**config.mk**
```make
export PLATFORM = ihp-sg13g2
export DESIGN_NAME = maxnet_input_sequencer
export DESIGN_NICKNAME = d
export VERILOG_FILES = /design/src/rtl/maxnet_input_sequencer.sv
export SDC_FILE = /design/constraint.sdc
export NUM_CORES = 1
export LEC_CHECK = 0
export BUFFER_PORTS_ARGS = -buffer_cell sg13g2_buf_1
export CAP_MARGIN = 20
export CORE_MARGIN = 20
export CORE_UTILIZATION = 24
export DETAILED_ROUTE_END_ITERATION = 10
export PLACE_DENSITY_LB_ADDON = 0.15
export SYNTH_ARGS = -nofsm -noshare
export SYNTH_HDL_FRONTEND = slang
export SYNTH_SLANG_ARGS = --single-unit
```
**constraint.sdc**
```tcl
create_clock -name clk -period 1.8 [get_ports clk]
set_clock_uncertainty 0.2 [all_clocks]
set_input_delay 0.36 -clock clk [delete_from_list [all_inputs] [get_ports clk]]
set_output_delay 0.36 -clock clk [all_outputs]
set_load 0.05 [all_outputs]
```
**src/rtl/maxnet_input_sequencer.sv**
```systemverilog
// maxnet_input_sequencer: loads four samples from a valid/ready stream,
// runs the max-finder network with a Done timeout, and returns the captured
// max, an abort flag and the run latency on a valid/ready result port.
module maxnet_input_sequencer #(
    parameter int WIDTH   = 32,
    parameter int TIMEOUT = 1024,
    parameter int CNTW    = 16
) (
    input  logic             clk,
    input  logic             rst,
    input  logic [WIDTH-1:0] in_data,
    input  logic             in_valid,
    output logic             in_ready,
    output logic             nn_rst,
    output logic [WIDTH-1:0] nn_inp1,
    output logic [WIDTH-1:0] nn_inp2,
    output logic [WIDTH-1:0] nn_inp3,
    output logic [WIDTH-1:0] nn_inp4,
    input  logic             nn_done,
    input  logic [WIDTH-1:0] nn_max,
    output logic [WIDTH-1:0] res_data,
    output logic             res_err,
    output logic [CNTW-1:0]  lat_cycles,
    output logic             res_valid,
    input  logic             res_ready
);

    typedef enum logic [1:0] {
        S_LOAD = 2'd0,
        S_RUN  = 2'd1,
        S_HOLD = 2'd2
    } state_t;

    localparam logic [CNTW-1:0] CNT_MAX   = '1;
    localparam logic [CNTW-1:0] TIMEOUT_C = CNTW'(TIMEOUT);

    state_t            state_q,    state_d;
    logic [1:0]        cnt_q,      cnt_d;
    logic [WIDTH-1:0]  inp1_q,     inp1_d;
    logic [WIDTH-1:0]  inp2_q,     inp2_d;
    logic [WIDTH-1:0]  inp3_q,     inp3_d;
    logic [WIDTH-1:0]  inp4_q,     inp4_d;
    logic [WIDTH-1:0]  res_data_q, res_data_d;
    logic              res_err_q,  res_err_d;
    logic [CNTW-1:0]   lat_q,      lat_d;
    logic [CNTW-1:0]   run_cnt_q,  run_cnt_d;
    logic [CNTW-1:0]   run_cnt_inc;

    // Next-state and datapath decisions for LOAD / RUN / HOLD.
    always_comb begin
        // NOTE: every signal gets a hold-value default first, so no branch can leave one unassigned and infer a latch.
        state_d    = state_q;
        cnt_d      = cnt_q;
        inp1_d     = inp1_q;
        inp2_d     = inp2_q;
        inp3_d     = inp3_q;
        inp4_d     = inp4_q;
        res_data_d = res_data_q;
        res_err_d  = res_err_q;
        lat_d      = lat_q;
        run_cnt_d  = run_cnt_q;
        run_cnt_inc = (run_cnt_q == CNT_MAX) ? run_cnt_q : run_cnt_q + CNTW'(1);

        unique case (state_q)
            S_LOAD: begin
                if (in_valid) begin
                    unique case (cnt_q)
                        2'd0: inp1_d = in_data;
                        2'd1: inp2_d = in_data;
                        2'd2: inp3_d = in_data;
                        2'd3: inp4_d = in_data;
                    endcase
                    cnt_d = cnt_q + 2'd1;
                    if (cnt_q == 2'd3) begin
                        state_d   = S_RUN;
                        run_cnt_d = '0;
                    end
                end
            end
            S_RUN: begin
                run_cnt_d = run_cnt_inc;
                // A counter of zero marks the first RUN cycle, where Done may be stale.
                if (nn_done && (run_cnt_q != '0)) begin
                    res_data_d = nn_max;
                    res_err_d  = 1'b0;
                    lat_d      = run_cnt_inc;
                    state_d    = S_HOLD;
                end else if (run_cnt_inc >= TIMEOUT_C) begin
                    res_data_d = '0;
                    res_err_d  = 1'b1;
                    lat_d      = TIMEOUT_C;
                    state_d    = S_HOLD;
                end
            end
            S_HOLD: begin
                if (res_ready) begin
                    state_d = S_LOAD;
                end
            end
            default: state_d = S_LOAD;
        endcase
    end

    // State and datapath registers with synchronous reset.
    always_ff @(posedge clk) begin
        // NOTE: sequential state uses non-blocking assignments so every flop samples pre-edge values.
        if (rst) begin
            state_q    <= S_LOAD;
            cnt_q      <= '0;
            inp1_q     <= '0;
            inp2_q     <= '0;
            inp3_q     <= '0;
            inp4_q     <= '0;
            res_data_q <= '0;
            res_err_q  <= 1'b0;
            lat_q      <= '0;
            run_cnt_q  <= '0;
        end else begin
            state_q    <= state_d;
            cnt_q      <= cnt_d;
            inp1_q     <= inp1_d;
            inp2_q     <= inp2_d;
            inp3_q     <= inp3_d;
            inp4_q     <= inp4_d;
            res_data_q <= res_data_d;
            res_err_q  <= res_err_d;
            lat_q      <= lat_d;
            run_cnt_q  <= run_cnt_d;
        end
    end

    // Handshake and network-reset outputs are pure decodes of the registered state.
    assign in_ready   = (state_q == S_LOAD);
    assign nn_rst     = (state_q == S_LOAD);
    assign res_valid  = (state_q == S_HOLD);

    assign nn_inp1    = inp1_q;
    assign nn_inp2    = inp2_q;
    assign nn_inp3    = inp3_q;
    assign nn_inp4    = inp4_q;
    assign res_data   = res_data_q;
    assign res_err    = res_err_q;
    assign lat_cycles = lat_q;

endmodule
```
==> run_results.csv <==
group,metric,value,unit
run_status,status,"finished with violations",
run_status,violations,"fanout limit",
sta,drv_slew,0,
die,die_x,299.6,microns
placed_design,hpwl,34280,microns
worst_setup_path,r2r-start,"run_cnt_q[7]",
drt,drcViolationCount,0,
logic_synthesis,synthDistinctLibCells,31,
drt,vias,7951,
worst_setup_path,crit_start,"in_valid",
drt,route.metal4.wl,196,microns
finish,nets,1627,
finish,final_cell_mix,"340 x buf_1, 267 x nand2_1, 197 x tiehi",
sta,relSlewSlack,87.44,%
worst_setup_path,required,1.84,ns
sta,rsz0062_at_grt,"false",
worst_setup_path,r2r_setup_slack,0.12,ns
worst_setup_path,ff2ff_path_depth,7,
die,num_rows,67,
drt,routed_wl,43920,microns
drt,wl_metal3,22470,microns
clocking,cts-root-buf,"buf_8",
global_routing,antenna_found_initial,0,
logic_synthesis,seq_area_frac_synth,59.68,%
drt,first_iter_violations,300,
global_routing,grt_pass1_wl,64220,microns
sta,setup_slack,0.07239,ns
finish,final_common_cell,"buf_1",
global_routing,overflow,0,
clocking,clock_latency,0.38,ns
global_routing,grt_max_degree,17,
global_routing,grt_util_all_layers,6.400,%
die,dieArea,89750,sq um
sta,clock.fmax,578.8,MHz
sta,drv_fanout,1,
placed_design,dp_worst_setup_slack,0.06709,ns
power,leakagePower,2800,nW
drt,wire_per_inst,28.13,microns
worst_setup_path,path_max_fanout,8,
finish,area_growth,38.05,%
worst_setup_path,r2r-end,"res_data[31]",
die,core,65650,sq um
power,p_per_area,483.0,nW/um^2
worst_setup_path,crit_end,"run_cnt_q[11]",
clocking,h-tree-depth,5,
sta,setup_violations,0,
drt,metal2_length,21250,microns
sta,finalHoldViolations,0,
sta,fin_tns_setup,0,ns
drt,vias_per_cell,5.094,
finish,diodes,0,
worst_setup_path,crit_path_end_kind,"flop",
power,ir_drop,6.531,mV
logic_synthesis,synth_flop_cell,"dfrbpq_1",
clocking,clock_path_buffers,3,
drt,dr.pass1.iters,4,
worst_setup_path,critical_path_class,"in -> reg",
logic_synthesis,syn_inst,958,
clocking,cts_made_buffers,49,
placed_design,portBuffers,248,
logic_synthesis,yosys_warnings,1,
finish,fill_cells,4353,
clocking,cts_tree,"built",
sta,fin_crit_sh,95.98,%
clocking,clkSinkCount,197,
die,io_pins,249,
finish,layout-drive-gt1-share,6.214,%
global_routing,first_global_vias,8537,
logic_synthesis,syn_avg_cell_area,16.88,sq um
die,die_h,299.6,microns
sta,tightest_slew,0.3150,ns
hold_path,hold_path_class,"in -> reg",
die,start_util,24.64,%
logic_synthesis,ys_ff_latch,197,
worst_setup_path,arrival,1.77,ns
worst_setup_path,startpoint_type,"input port",
logic_synthesis,netlist_area,16170,sq um
placed_design,gp_congestion,0.5412,
die,n_tap_cell,0,
clocking,clk_pin_slew_worst_paths,0.03,ns
finish,final_core_util,34.01,%
power,power,10.78,mW
sta,fin_crit,1.728,ns
drt,ant_nets,0,
job,drv_cap,0,
==> worst max-delay path, stage by stage <==
cell,delay (ns)
dlygate4sd3_1,0.38
buf_1,0.11
and3_2,0.12
o21ai_1,0.11
buf_1,0.21
buf_1,0.24
o21ai_1,0.11
a21oi_1,0.11
==> per-layer routing <==
layer	up-vias	track usage, %	part of all wire (%)
Metal5	-	0	0
Metal4	0	0	0.45
Metal3	34	11.79	51
Metal2	3612	13.98	48
Metal1	4305	-	-
==> sequential cells by signal, indices dropped and copies added, names as in the netlist <==
| name | flops |
|---|---|
| nn_inp1 | 32 |
| nn_inp3 | 32 |
| cnt_q | 2 |
| lat_cycles | 16 |
| nn_inp4 | 32 |
| res_err | 1 |
| state_q | 2 |
| run_cnt_q | 16 |
| nn_inp2 | 32 |
| res_data | 32 |
==> Yosys cell counts (all sizes together), types with 4 or more instances <==
library cell  number  area [sq um]
and4               4         58.06
a21o              50         635.0
xnor2              5         72.58
nand3b             4         50.80
nor3               8         72.58
o21ai             23         208.7
nand4              9         97.98
a21oi            161          1461
and2               6         54.43
nand2            268          1945
dfrbpq           197          9651
nand2b             6         54.43
nor2              58         424.6
buf               83         729.4
inv               40         217.7
nor2b             10         94.35
nor4               9         141.5
and3               4         50.80
nand3              5         45.36
==> cell families (layout without fill, tap and decap cells) <==
| family | after synthesis | count (layout) | share of synthesized area (%) |
|---|---|---|---|
| and+or+nand+nor | 392 | 392 | 19.16 |
| AOI/OAI and AO/OA | 236 | 236 | 14.43 |
| DFF | 197 | 197 | 59.68 |
| buffers and inverters | 123 | 530 | 5.857 |
| other | 1 | 197 | 0.04488 |
| xor gates and xnor gates | 8 | 8 | 0.7181 |
| muxes | 1 | 1 | 0.1122 |
==> where the power goes <==
group          total, mW  switching [mW]  internal [mW]
logic              0.651           0.442          0.209
registers           6.08          0.0339           6.05
clock network       4.05            1.40           2.65
total               10.8            1.87           8.91
==> per-stage QoR <==
stage / area (sq um) / hold slack [ns] / instances
after global placement: 19780 / 0.08415 / 1446
after detailed placement: 19780 / 0.08716 / 1446
after CTS: 22270 / 0.0001203 / 1559
after global routing: 22320 / 0.00007577 / 1561
after floorplan: 17590 / 0.1082 / 1154
final: 22320 / 0.03195 / 1561
==> cell type report <==
cell class | instances | area [sq um] | share of cell area (%)
tie cells | 197 | 1430 | 6.404
clock inverters | 5 | 27.22 | 0.1219
flip-flops and latches | 197 | 9653 | 43.24
clock buffers | 49 | 1504 | 6.738
multi-input cells | 637 | 5579 | 24.99
inverters | 40 | 217.7 | 0.9753
repair buffers | 436 | 3914 | 17.53
==> what timing repair did <==
| action | CTS | global route |
|---|---|---|
| setup buffers | 0 | 1 |
| endpoints found under the hold margin | 130 | 1 |
| setup endpoints to repair | 1 | 49 |
| resized for setup | 1 | 6 |
| pin swaps | 0 | 6 |
| hold buffers | 59 | 1 |
==> how the worst min path moves through the flow <==
stage / startpoint / end / slack [ns] / cells past startpoint
2_1_floorplan: cnt_q[1] / cnt_q[1] / 0.11 / 2
3_3_place_gp: nn_inp3[27] / nn_inp3[27] / 0.08 / 2
3_5_place_dp: nn_inp3[24] / nn_inp3[24] / 0.09 / 2
4_1_cts: in_data[26] / nn_inp4[26] / 0.0001 / 3
5_1_grt: in_data[29] / nn_inp4[29] / 0.00008 / 3
6_report: in_data[26] / nn_inp2[26] / 0.03 / 3
No activity file was read; power rests on OpenSTA's default activity.
